--- src/rtl/branch_pc_unit.sv ---
// rtl/branch_pc_unit.sv - RV32I branch resolution, fetch PC register and redirect/flush control
// Compare op encoding: 0 BEQ, 1 BNE, 2 BLT, 3 BGE, 4 BLTU, 5 BGEU, 6..7 unknown.
module branch_pc_unit #(
    parameter int              XLEN         = 32,
    parameter logic [XLEN-1:0] RESET_PC     = '0,
    parameter int              FLUSH_CYCLES = 2
) (
    input  logic            clk_i,
    input  logic            rst_i,
    input  logic            stall_i,
    input  logic            ex_valid_i,
    input  logic            jump_c_i,
    input  logic            branch_c_i,
    input  logic [2:0]      cmp_op_c_i,
    input  logic            jalr_i,
    input  logic [XLEN-1:0] rs1_data_i,
    input  logic [XLEN-1:0] rs2_data_i,
    input  logic [XLEN-1:0] target_i,
    input  logic            imem_ready_i,
    output logic            imem_req_o,
    output logic [XLEN-1:0] pc_o,
    output logic            taken_o,
    output logic            redirect_o,
    output logic            flush_o,
    output logic            misaligned_o
);

    localparam logic [2:0] CMP_BEQ  = 3'd0;
    localparam logic [2:0] CMP_BNE  = 3'd1;
    localparam logic [2:0] CMP_BLT  = 3'd2;
    localparam logic [2:0] CMP_BGE  = 3'd3;
    localparam logic [2:0] CMP_BLTU = 3'd4;
    localparam logic [2:0] CMP_BGEU = 3'd5;
    localparam logic [2:0] FLUSH_LOAD = 3'(FLUSH_CYCLES);

    typedef enum logic [1:0] {
        ST_FETCH = 2'd0,
        ST_FLUSH = 2'd1,
        ST_TRAP  = 2'd2
    } state_t;

    state_t          state_q, state_d;
    logic [2:0]      cnt_q, cnt_d;
    logic [XLEN-1:0] pc_q, pc_d;
    logic            mis_q, mis_d;

    logic            cmp_true;
    logic            eff_valid;
    logic            taken;
    logic            redirect;
    logic            misalign_hit;
    logic [XLEN-1:0] eff_tgt;

    always_comb begin
        cmp_true = 1'b0;
        case (cmp_op_c_i)
            CMP_BEQ:  cmp_true = (rs1_data_i == rs2_data_i);
            CMP_BNE:  cmp_true = (rs1_data_i != rs2_data_i);
            CMP_BLT:  cmp_true = ($signed(rs1_data_i) <  $signed(rs2_data_i));
            CMP_BGE:  cmp_true = ($signed(rs1_data_i) >= $signed(rs2_data_i));
            CMP_BLTU: cmp_true = (rs1_data_i <  rs2_data_i);
            CMP_BGEU: cmp_true = (rs1_data_i >= rs2_data_i);
            default:  cmp_true = 1'b0;
        endcase
    end

    // Wrong-path and trapped instructions never resolve; jump overrides the compare.
    assign eff_valid    = ex_valid_i && (state_q == ST_FETCH) && !rst_i;
    assign taken        = eff_valid && !stall_i && (jump_c_i || (branch_c_i && cmp_true));
    assign eff_tgt      = jalr_i ? {target_i[XLEN-1:1], 1'b0} : target_i;
    assign misalign_hit = taken && eff_tgt[1];
    assign redirect     = taken && !eff_tgt[1];

    assign imem_req_o   = !rst_i && (state_q != ST_TRAP);
    assign pc_o         = pc_q;
    assign taken_o      = taken;
    assign redirect_o   = redirect;
    assign flush_o      = taken || (state_q == ST_FLUSH);
    assign misaligned_o = mis_q;

    always_comb begin
        state_d = state_q;
        cnt_d   = cnt_q;
        mis_d   = mis_q;
        pc_d    = pc_q;
        if (!stall_i) begin
            case (state_q)
                ST_FETCH: begin
                    if (misalign_hit) begin
                        state_d = ST_TRAP;
                        mis_d   = 1'b1;
                    end else if (redirect) begin
                        state_d = ST_FLUSH;
                        cnt_d   = FLUSH_LOAD;
                    end
                end
                ST_FLUSH: begin
                    cnt_d = cnt_q - 3'd1;
                    if (cnt_q <= 3'd1) begin
                        state_d = ST_FETCH;
                    end
                end
                default: begin
                    state_d = state_q;
                end
            endcase
            // A misaligned take holds the PC on the faulting fetch address.
            if (redirect) begin
                pc_d = eff_tgt;
            end else if (imem_req_o && imem_ready_i && !taken) begin
                pc_d = pc_q + XLEN'(4);
            end
        end
    end

    always_ff @(posedge clk_i or posedge rst_i) begin
        if (rst_i) begin
            state_q <= ST_FETCH;
            cnt_q   <= 3'd0;
            pc_q    <= RESET_PC;
            mis_q   <= 1'b0;
        end else begin
            state_q <= state_d;
            cnt_q   <= cnt_d;
            pc_q    <= pc_d;
            mis_q   <= mis_d;
        end
    end

endmodule

--- config.mk ---
export PLATFORM = ihp-sg13g2
export DESIGN_NAME = branch_pc_unit
export DESIGN_NICKNAME = d
export VERILOG_FILES = /design/src/rtl/branch_pc_unit.sv
export SDC_FILE = /design/constraint.sdc
export NUM_CORES = 1
export LEC_CHECK = 0
export BUFFER_PORTS_ARGS = -buffer_cell sg13g2_buf_4
export CORE_ASPECT_RATIO = 0.5
export CORE_UTILIZATION = 49
export CTS_CLUSTER_SIZE = 4
export DETAILED_ROUTE_END_ITERATION = 6
export HOLD_SLACK_MARGIN = 0.05
export PLACE_DENSITY_LB_ADDON = 0.1
export RECOVER_POWER = 25
export SLEW_MARGIN = 20
export SYNTH_ARGS = -nofsm -noshare
export SYNTH_HDL_FRONTEND = slang
export SYNTH_SLANG_ARGS = --single-unit
--- constraint.sdc ---
create_clock -name clk_i -period 3 [get_ports clk_i]
set_clock_uncertainty 0.1 [all_clocks]
set_input_delay 0.6 -clock clk_i [delete_from_list [all_inputs] [get_ports clk_i]]
set_output_delay 0.6 -clock clk_i [all_outputs]
set_load 0.1 [all_outputs]
# --- After elaboration in Yosys (flattened, before gate mapping) ---
# Cells that the tools add are included.
classes:
  reduce_logical: 24
  add_sub_neg: 2
  muxes: 11
  bitwise: 1
  magnitude_cmp: 5
  n_eq_ne: 13
ops:
  columns: ["cell", "count"]
  rows:
  - ["$ge A32 B32 Y1", 2]
  - ["$lt A32 B32 Y1", 2]
  - ["$mux W32", 2]
  - ["$add A32 B3 Y32 const B", 1]
  - ["$eq A32 B32 Y1", 1]
  - ["$ne A32 B32 Y1", 1]
  - ["$logic_and A1 B1 Y1", 10]
  - ["$reduce_and A4 Y1", 2]
  - ["$eq A3 B2 Y1 const B", 2]
  - ["$eq A3 B3 Y1 const B", 2]
  - ["$mux W2", 3]
  - ["$mux W3", 2]
  - ["$ne A2 B2 Y1 const B", 3]
  - ["$pmux W1 S6", 1]
  - ["$pmux W3 S2", 1]
  - ["$logic_not A1 Y1", 4]
  - ["$pmux W2 S2", 1]
  - ["$reduce_bool A2 Y1", 2]
  - ["$eq A3 B1 Y1 const B", 1]
  - ["$le A3 B1 Y1 const B", 1]
  - ["$logic_not A3 Y1", 1]
  - ["$ne A3 B3 Y1 const B", 1]
  - ["$reduce_and A3 Y1", 1]
  - ["$sub A3 B1 Y3 const B", 1]
  - ["other kinds (7)", 8]
word_totals:
  register_bits: 38

# --- Depth between registers and ports, before layout ---
# Gate-level depths: netlist (run 1).
logic_depth:
  ltp_word: 9
  depth_mapped: 14
  ltp_nobuf: 11

# --- Worst setup path before layout (run 1) ---
# No wires, ideal clock.
synth_path:
  kind: "in2out"
  startpoint: "input port rst_i"
  endpoint: "output port flush_o"
  arrival_time_ns: 2.613
  cell_stages: 11
  slack_ns: -0.313
  n_path_buf: 3
  cell_sequence: "inv_1 and4_1 nand4_1 inv_1 and3_1 mux2_1 buf_1 nor3_2 buf_8 buf_16 o21ai_1"
synth_via:
  elab_chain_len: 5
synth_rtl:
  columns: ["item", "line_no", "rtl"]
  rows:
  - ["start: declaration", "9", "input logic rst_i,"]
  - ["$logic_not A1 Y1 (no source line)", null, null]
  - ["$logic_and A1 B1 Y1", "68", "assign eff_valid = ex_valid_i && (state_q == ST_FETCH) && !rst_i;"]
  - ["$logic_and A1 B1 Y1 (2 in a row)", "69", "assign taken = eff_valid && !stall_i && (jump_c_i || (branch_c_i && cmp_true));"]
  - ["$logic_or A1 B1 Y1", "78", "assign flush_o = taken || (state_q == ST_FLUSH);"]
  - ["end: declaration", "24", "output logic flush_o,"]
# No other way between the ends.

# --- Final worst setup path (run 1) ---
layout_path:
  startpoint: "input port rs2_data_i[26]"
  endpoint: "output port flush_o"
layout_via:
  elab_chain_len: 6
  elab_cells_between_ends: 11
  cone_classes: "order compare: 4; eq/ne: 2; mux: 1; reduce/logical: 4"
layout_rtl:
  columns: ["item", "line_no", "rtl"]
  rows:
  - ["start: declaration", "17", "input logic [XLEN-1:0] rs2_data_i,"]
  - ["$ge A32 B32 Y1, or another cell as far along", "62", "CMP_BGEU: cmp_true = (rs1_data_i >= rs2_data_i);"]
  - ["$pmux W1 S6 (*)", "56", "case (cmp_op_c_i)"]
  - ["$logic_and A1 B1 Y1 (*)", "69", null]
  - ["$logic_or A1 B1 Y1 (*)", "69", null]
  - ["$logic_and A1 B1 Y1 (*)", "69", null]
  - ["$logic_or A1 B1 Y1 (*)", "78", null]
# Every way passes the cells marked *; elsewhere a longest branch is shown, timed or not.

==> impl_metrics.json, run 1 <==
{
  "grt_use_total": 0.09681,
  "diodes": 0,
  "fp.dieH_um": 120.5,
  "synth-simple-area-share": 0.3713,
  "avgRoutedWirePerCell_um": 24.49,
  "cp_slowest_cell": "or4_1",
  "muxShareOfSynthArea": 0.06328,
  "synth_ff_type": "dfrbpq_1",
  "pwr_density_cell_nw_per_um2": 315.3,
  "p_total_mw": 2.986,
  "synth_top_area_frac": 0.2529,
  "synth.distinct_cells": 37,
  "r2r-start": "pc_o[10]",
  "yosysSeqAreaShare": 0.2529,
  "fill_cells": 767,
  "ys_warn_count": 1,
  "hold_path_class": "flop to flop",
  "hold_path_end": "misaligned_o",
  "irDropWorstVdd_uv": 18870,
  "syn_area_per_cell_um2": 12.80,
  "slew_violations": 0,
  "clock_latency_ps": 170,
  "firstDrtPassIters": 4,
  "num_rows": 22,
  "cp_data_required_time_ps": 2300,
  "post-route-period-util": 0.9688,
  "die_width_um": 206.1,
  "final_common_cell": "buf_4",
  "drtAntennaViolNets": 0,
  "antenna_found_initial": 0,
  "overflow": 0,
  "setup_viol": 0,
  "drv_fanout": 0,
  "numPortBuffers": 142,
  "synth_comb_area_leader": "simple AND/OR/NAND/NOR gates",
  "drive_gt1_frac": 0.2244,
  "wl_mm": 17.90,
  "synth_area_leader_cell": "dfrbpq_1",
  "reg2reg_setup_slack_ps": 480,
  "outcome": "completed",
  "layout_min_cycle_time_ps": 2906,
  "whs_path_depth": 1,
  "r2r_cells": 10,
  "grt_pass1_wl_mm": 28.17,
  "crit_buf_inv": 3,
  "ys_top_cells_by_area": "dfrbpq_1 (25%), mux2_1 (6.3%), a221oi_1 (5.7%)",
  "vias": 4402,
  "synth_nets": 667,
  "critPathTopFamily": "simple AND/OR/NAND/NOR gates",
  "p_leak_nw": 352.1,
  "gp_congestion": 0.5304,
  "path_class": "input port to output port",
  "dr.first_iter.drc_count": 188,
  "worst_pin_slew_ps": 430.2,
  "final_cells": 731,
  "setup.worst_path.start_class": "input port",
  "syn_area_um2": 7169,
  "finalNetCount": 837,
  "slew_headroom": 0.8284,
  "place_inst": 713,
  "cpPeakStageDelay_ps": 230,
  "holdWs_ps": 181.2,
  "die_area_um2": 24840,
  "ys_ff_latch": 37,
  "r2r-end": "pc_o[31]",
  "cts_max_path_buffers": 2,
  "finalSetupTns_ps": 0,
  "io-pin-count": 144,
  "floorplan.initialDensity": 0.5059,
  "hpwlAfterDp_mm": 15.02,
  "cts_tree": "built",
  "clkTransAtPathRegs_ps": 20,
  "max_freq_ghz": 0.3441,
  "final_hold_viol_count": 0,
  "grt_start_max_net_pins": 9,
  "arrival_ps": 2210,
  "critical_path.cell_chain": "buf_4 -> xor2_1 -> or4_1 -> nor4_2 -> nand4_1 -> a21o_1 -> o21ai_1 -> nand2_2 -> nor3_2 -> buf_8 -> o21ai_1 -> buf_8",
  "cp-end-kind": "output port",
  "clockRootBuffer": "buf_8",
  "drcViolationCount": 0,
  "pre_cts_slack_ps": 37.69,
  "layout_common_cells": "buf_4 (135), inv_1 (69), buf_1 (44)",
  "grt_pass1_vias": 4555,
  "cts_hold_buffers": 0,
  "coreArea_um2": 14170,
  "synth_xor_area_frac": 0.05467,
  "htree_levels": 3,
  "fin_ws_ps": 93.56,
  "n_tap_cell": 0,
  "drt-vias-per-instance": 6.022,
  "area_delta_synth_final_pct": 32.09,
  "drv_cap": 0,
  "cts_sinks": 37,
  "synthesis.instances": 560,
  "cts_buffers": 9,
  "critPathMaxFanout": 5,
  "synth_compound_area_frac": 0.1660,
  "hp-start": "misaligned_o"
}
## synthesized netlist by cell type, types with 15 or more instances
master	n
nor2b_1	29
nand4_1	26
nor2_1	34
nand3_1	22
mux2_1	25
a221oi_1	28
nand2b_1	36
o21ai_1	42
inv_1	66
xnor2_1	16
nor3_1	19
a21oi_1	16
nand2_1	32
buf_1	15
dfrbpq_1	37
## worst reg2reg max path: stages, from the launching register on
cell,delay (ps)
dfrbpq_1,270
and3_2,200
and2_1,140
nand3_1,200
nor4_2,190
nand4_1,300
nor4_1,340
nand4_1,240
nor4_1,190
a221oi_1,120
nand3b_1,120
## what timing repair did
action	in CTS	in global routing
endpoints found under the setup margin	0	4
gates resized for setup	0	1
setup buffers	0	6
## worst max-delay path by stage
stage	startpoint	cells past startpoint	slack, ps	end
2_1_floorplan	rs2_data_i[26]	11	-220	flush_o
3_3_place_gp	rs1_data_i[29]	11	100	taken_o
3_5_place_dp	rs1_data_i[29]	14	40	pc_o[4]
4_1_cts	rs1_data_i[29]	11	40	flush_o
5_1_grt	rs2_data_i[26]	12	-30	flush_o
6_report	rs2_data_i[26]	12	90	flush_o
## routing by layer
metal,up-vias,GRT usage,wire [um]
Metal5,-,0,0
Metal2,1964,0.2379,9591
Metal1,2366,-,-
Metal4,0,0,303
Metal3,72,0.1589,8006
## flip-flops by register name, indices dropped and copies added, names as in the netlist
register	flops
state_q	2
cnt_q	3
misaligned_o	1
pc_o	31
## metrics by stage
stage | utilization | instance area [um2]
final | 0.6682 | 9469
after floorplan | - | 7171
after global routing | 0.6682 | 9469
after detailed placement | 0.6504 | 9217
after CTS | 0.6666 | 9446
after global placement | 0.6504 | 9217
## final cells by class
| type | instances | area [um2] | area share |
|---|---|---|---|
| clock inverters | 3 | 16.33 | 0.001724 |
| repair buffers | 184 | 2353 | 0.2485 |
| multi-input cells | 430 | 4697 | 0.4961 |
| inverters | 67 | 370.1 | 0.03909 |
| tie cells | 1 | 7.258 | 0.0007664 |
| flip-flops and latches | 37 | 1813 | 0.1914 |
| clock buffers | 9 | 212.3 | 0.02242 |
## cell families after synthesis
logic type / after synthesis
AO/OA/AOI/OAI: 108
XOR/XNOR: 27
buffers and inverters: 92
AND/OR/NAND/NOR: 270
flip-flops: 37
multiplexers: 25
other: 1
## power breakdown
part / switching (mW) / internal (mW)
Clock: 0.137 / 0.223
Combinational: 1.04 / 0.450
Sequential: 0.165 / 0.973
Total: 1.34 / 1.65
Note: power is estimated with default switching activity, not from simulation.
==> run 2, diff against run 1 <==
--- a/config.mk
+++ b/config.mk
@@ -5,9 +5,10 @@
 export SDC_FILE = /design/constraint.sdc
 export NUM_CORES = 1
 export LEC_CHECK = 0
+export ABC_AREA = 1
 export BUFFER_PORTS_ARGS = -buffer_cell sg13g2_buf_4
 export CORE_ASPECT_RATIO = 0.5
-export CORE_UTILIZATION = 49
+export CORE_UTILIZATION = 47
 export CTS_CLUSTER_SIZE = 4
 export DETAILED_ROUTE_END_ITERATION = 6
 export HOLD_SLACK_MARGIN = 0.05
==> run 2 against run 1 <==
Net effect: final cell count up 6.7%; sequential power down 36%; flip-flop and latch count unchanged; critical endpoint is now redirect_o.
==> impl_metrics.json, run 2 <==
{
  "outcome": "completed",
  "grt_start_max_net_pins": 9,
  "avgRoutedWirePerCell_um": 18.99,
  "post-route-period-util": 0.9949,
  "synth-simple-area-share": 0.4303,
  "synth_top_area_frac": 0.2975,
  "dr.first_iter.drc_count": 180,
  "htree_levels": 3,
  "clkTransAtPathRegs_ps": 30,
  "grt_use_total": 0.08391,
  "p_total_mw": 1.452,
  "grt_use_metal2": 0.2107,
  "worst_pin_slew_ps": 436.0,
  "die_width_um": 196.0,
  "synth_compound_area_frac": 0.1188,
  "pwr_density_cell_nw_per_um2": 161.6,
  "synth_ff_type": "dfrbpq_1",
  "num_rows": 20,
  "synth.distinct_cells": 29,
  "finalInstanceArea_um2": 8989,
  "hpwlAfterDp_mm": 12.25,
  "layout_common_cells": "nand2_1 (174), buf_4 (126), inv_1 (86)",
  "hp-start": "pc_o[0]",
  "cp-end-kind": "output port",
  "numPortBuffers": 142,
  "wl_mm": 14.81,
  "cts_sinks": 37,
  "final_common_cell": "nand2_1",
  "overflow": 0,
  "syn_area_per_cell_um2": 10.84,
  "largest_reg_flops": 31,
  "drv_cap": 0,
  "synth_area_leader_cell": "dfrbpq_1",
  "r2r-start": "pc_o[2]",
  "gp_congestion": 0.5639,
  "busiest_layer": "Metal2",
  "vias": 3992,
  "synth_nets": 669,
  "irDropWorstVdd_uv": 3175,
  "cts_buffers": 9,
  "placed_cell_area_um2": 8442,
  "cts_max_path_buffers": 2,
  "slew_violations": 0,
  "grt_pass1_vias": 3871,
  "p_leak_nw": 261.4,
  "max_freq_ghz": 0.3350,
  "clockRootBuffer": "buf_8",
  "critPathMaxFanout": 2,
  "clock_latency_ps": 170,
  "synth_comb_area_leader": "simple AND/OR/NAND/NOR gates",
  "yosysSeqAreaShare": 0.2975,
  "diodes": 0,
  "setup.worst_path.start_class": "input port",
  "floorplan.initialDensity": 0.5027,
  "finalCoreUtilization": 0.7416,
  "antenna_found_initial": 0,
  "slew_headroom": 0.8261,
  "path_class": "input port to output port",
  "die_area_um2": 22640,
  "yosysMostFrequentCell": "nand2_1",
  "finalNetCount": 882,
  "firstDrtPassIters": 4,
  "ys_ff_latch": 37,
  "startpoint": "rs2_data_i[22]",
  "arrival_ps": 2280,
  "n_tap_cell": 0,
  "synth_xor_area_frac": 0.04527,
  "use_metal3": 0.1336,
  "cts_hold_buffers": 0,
  "drive_gt1_frac": 0.2423,
  "groute.layer.metal4.usage": 0,
  "io-pin-count": 144,
  "setup_viol": 0,
  "fill_cells": 611,
  "hold_path_class": "flop to flop",
  "synth_common_cells": "nand2_1 (181), inv_1 (87), nor2_1 (53)",
  "rsz0062_at_grt": "yes",
  "syn_area_um2": 6093,
  "final_hold_viol_count": 0,
  "grt_pass1_wl_mm": 23.00,
  "drcViolationCount": 0,
  "drtAntennaViolNets": 0,
  "r2r_cells": 19,
  "cts_tree": "built",
  "whs_path_depth": 2,
  "coreArea_um2": 12120,
  "muxShareOfSynthArea": 0,
  "drv_fanout": 0,
  "cp_data_required_time_ps": 2300,
  "ys_top_cells_by_area": "dfrbpq_1 (30%), nand2_1 (22%), inv_1 (7.8%)",
  "area_delta_synth_final_pct": 47.53,
  "ys_warn_count": 1,
  "synthesis.instances": 562,
  "drt-vias-per-instance": 5.118,
  "layout_min_cycle_time_ps": 2985,
  "fp.dieH_um": 115.5
}
## run 2: cell types whose count changed after synthesis, moves of 15 or more
cell	delta
mux2_1	-25
nand4_1	-19
nor2_1	+19
a21oi_1	+25
inv_1	+21
nand2_1	+149
a221oi_1	-26
nor2b_1	-20
o21ai_1	-15
nand2b_1	-18
## run 2: layer usage
layer   vias to the layer above  wire length, um
Metal3                       96             6314
Metal1                     2217                -
Metal5                        -                0
Metal4                        0              444
Metal2                     1679             8052
## run 2: kinds of logic after synthesis
logic type / count (synthesis)
AND/OR/NAND/NOR: 326
flip-flops: 37
other: 1
AO/OA/AOI/OAI: 77
XOR/XNOR: 19
buffers and inverters: 102
## run 2: through the flow
stage	std cells	worst slack [ps]	setup TNS (ps)	hold WS (ps)
after floorplan	562	46.22	0	175.8
after global placement	742	-39.23	-193.9	189.0
after detailed placement	742	-96.60	-2293	191.9
after CTS	758	0.7760	0	200.2
after global routing	780	-193.1	-1105	225.9
final	780	15.17	0	194.3
## run 2: worst max-delay path: stages
cell      delay [ps]
buf_16            50
inv_8             20
nor2_2            60
a21oi_2           40
nor2b_2           90
buf_1             60
buf_1             70
buf_1             60
buf_1             60
buf_1             60
buf_1             60
buf_1             60
buf_1             60
a221oi_1         120
nand2_1           80
nand2_1           60
nand2_2           50
nand3_1           40
nand3_1           80
nand2_1           50
nand2_1           60
nand2_2           50
nand3_1          130
inv_2            100
buf_16           110
## run 2: worst paths after layout
check                               endpoint  slack (ps)
worst max-delay path              redirect_o          20
worst min-delay path                 pc_o[0]         190
worst max register to register      pc_o[31]         250
worst min register to register       pc_o[0]         190
max in group asynchronous            pc_o[0]        1420
min in group asynchronous       misaligned_o         570
## run 2: timing repair
action                                  in CTS  in global routing
resized for setup                            7                 34
endpoints found under the setup margin       3                 33
endpoints found under the hold margin        0                  0
gates cloned                                 0                  0
setup buffers                                0                 22
pin swaps                                    2                 18
## run 2: layout make-up
class                           count  area [um2]  share of cell area
Clock buffer                       13       241.3             0.02685
Clock inverter                      3       16.33            0.001817
Inverter                           88       502.6             0.05591
Multi-Input combinational cell    422        3714              0.4132
Sequential cell                    37        1820              0.2025
Tie cell                            1       7.258           0.0008074
Timing Repair Buffer              216        2687              0.2990
## run 2: where the power goes
part           switching, mW  total [mW]  internal (mW)
Combinational          0.203       0.353          0.150
Clock                  0.134       0.372          0.238
Sequential            0.0228       0.727          0.704
==> run 3, diff against run 2 <==
==> constraint.sdc (replaced) <==
create_clock -name clk_i -period 3 [get_ports clk_i]
set_clock_uncertainty 0.1 [all_clocks]
set_input_delay 0.15 -clock clk_i [delete_from_list [all_inputs] [get_ports clk_i]]
set_output_delay 0.15 -clock clk_i [all_outputs]
set_load 0.1 [all_outputs]
==> run 3 against run 2 <==
Net effect: cell area is 6.1% lower; critical path type is now flop to flop; largest cell class unchanged; global-route usage shrank 0.068 points; power is 0.54% lower; register-to-register slack gained 90 ps; first-iteration DRC count rose by 2.8%.
==> impl_metrics.json, run 3 (synthesized netlist as in run 2, its figures left out) <==
{
  "grt_use_total": 0.08323,
  "post-route-period-util": 0.8859,
  "cts_sinks": 37,
  "cpPeakStageDelay_ps": 240,
  "num_rows": 20,
  "fp.dieH_um": 115.5,
  "cts_tree": "built",
  "worst_pin_slew_ps": 431.0,
  "finalSetupTns_ps": 0,
  "finalNetCount": 839,
  "combPwrFrac": 0.238,
  "final_hold_viol_count": 0,
  "floorplan.initialDensity": 0.5027,
  "cts_buffers": 9,
  "hpwlAfterDp_mm": 12.02,
  "startpoint": "pc_o[2]",
  "drtAntennaViolNets": 0,
  "drv_fanout": 0,
  "hold_path_class": "input port to flop",
  "numPortBuffers": 142,
  "final_common_cell": "nand2_1",
  "pwr_density_cell_nw_per_um2": 171.1,
  "outcome": "completed",
  "cp.depth": 16,
  "fin_ws_ps": 342.3,
  "gp_congestion": 0.5367,
  "power.internal_mw": 1.088,
  "die_width_um": 196.0,
  "p_leak_nw": 282.4,
  "cts_max_path_buffers": 2,
  "endpoint": "pc_o[30]",
  "rsz0062_at_grt": "no",
  "cp_slowest_cell": "nand4_1",
  "clock_latency_ps": 170,
  "setup.worst_path.start_class": "flop",
  "avgRoutedWirePerCell_um": 18.88,
  "drt-vias-per-instance": 5.125,
  "r2r_cells": 16,
  "grt_pass1_wl_mm": 22.62,
  "drcViolationCount": 0,
  "layout_min_cycle_time_ps": 2658,
  "critPathMaxFanout": 5,
  "max_freq_ghz": 0.3763,
  "p_total_mw": 1.445,
  "drive_gt1_frac": 0.2225,
  "n_tap_cell": 0,
  "largest_reg_flops": 31,
  "overflow": 0,
  "critPathTopFamily": "simple AND/OR/NAND/NOR gates",
  "reg2reg_setup_slack_ps": 340,
  "grt_start_max_net_pins": 9,
  "power_frac_seq": 0.503,
  "pre_cts_slack_ps": 113.6,
  "slew_headroom": 0.8281,
  "firstDrtPassIters": 4,
  "wl_mm": 13.92,
  "crit_top_cell": "nor3_2",
  "die_area_um2": 22640,
  "r2r-start": "pc_o[2]",
  "irDropWorstVdd_uv": 4859,
  "drv_cap": 0,
  "slew_violations": 0,
  "crit_buf_inv": 0,
  "coreArea_um2": 12120,
  "dr.first_iter.drc_count": 185,
  "arrival_ps": 2610,
  "clkTransAtPathRegs_ps": 30,
  "diodes": 0,
  "pwr-share-clk": 0.259,
  "r2r-end": "pc_o[30]",
  "setup_viol": 0,
  "vias": 3777,
  "clockRootBuffer": "buf_8",
  "cp_data_required_time_ps": 2960,
  "area_delta_synth_final_pct": 38.56,
  "htree_levels": 3,
  "io-pin-count": 144,
  "layout_common_cells": "nand2_1 (181), buf_4 (135), inv_1 (90)",
  "swShare": 0.2464,
  "cp-end-kind": "flop",
  "antenna_found_initial": 0,
  "p_switching_mw": 0.3559,
  "grt_pass1_vias": 3824,
  "fill_cells": 662,
  "critical_path.cell_chain": "nand2_2 -> nor3_2 -> nand4_1 -> nor3_2 -> nand4_1 -> nor3_2 -> nand4_1 -> nor3_2 -> nand4_1 -> nor3_2 -> nand3_1 -> nor3_2 -> xnor2_1 -> o21ai_1 -> nand2_2 -> nand2_2",
  "path_class": "flop to flop"
}
run 3: how the worst min path moves through the flow:
| stage | startpoint | end | slack [ps] | depth (start not counted) |
|---|---|---|---|---|
| 2_1_floorplan | target_i[0] | pc_o[0] | 160 | 2 |
| 3_3_place_gp | pc_o[0] | pc_o[0] | 180 | 2 |
| 3_5_place_dp | pc_o[0] | pc_o[0] | 190 | 2 |
| 4_1_cts | jalr_i | pc_o[0] | 70 | 3 |
| 5_1_grt | jalr_i | pc_o[0] | 70 | 3 |
| 6_report | jalr_i | pc_o[0] | 80 | 3 |
run 3: repair_timing:
action                                  CTS  global route
setup buffers                             0             1
endpoints found under the setup margin    0            30
endpoints found under the hold margin     1             0
gates resized for setup                   0             1
hold buffers                              1             0
run 3: power by group through the flow:
stage                     clock network [mW]  registers, mW  logic, mW
after global placement                     0          0.732      0.342
after detailed placement                   0          0.733      0.346
after CTS                              0.381          0.728      0.348
after floorplan                            0          0.821      0.115
final                                  0.374          0.727      0.343
after global routing                   0.401          0.731      0.371
run 3: final cells by class:
cell class,instances,area [um2],area share
Clock buffer,13,241.3,0.02858
Clock inverter,3,16.33,0.001934
Multi-Input combinational cell,422,3625,0.4294
Tie cell,1,7.258,0.0008597
Timing Repair Buffer,173,2252,0.2667
Sequential cell,37,1820,0.2156
Inverter,88,480.8,0.05695
run 3: metrics by stage:
step	util	hold slack, ps	instance area [um2]	instances
finish	0.6966	83.98	8442	737
global route	0.6966	71.07	8442	737
CTS	0.6993	73.27	8475	736
detailed placement	0.6766	186.2	8201	719
global placement	0.6766	181.3	8201	719
floorplan	-	158.9	6100	562
run 3: layer usage:
metal	vias up	GRT usage	wire, um
Metal5	-	0	0
Metal3	53	0.1290	6040
Metal4	0	0.001567	227
Metal1	2134	-	-
Metal2	1590	0.2119	7649
run 3: tightest hold or removal path, stage by stage:
cell and delay (ps):
buf_4 60, nand2b_1 60, o21ai_1 50
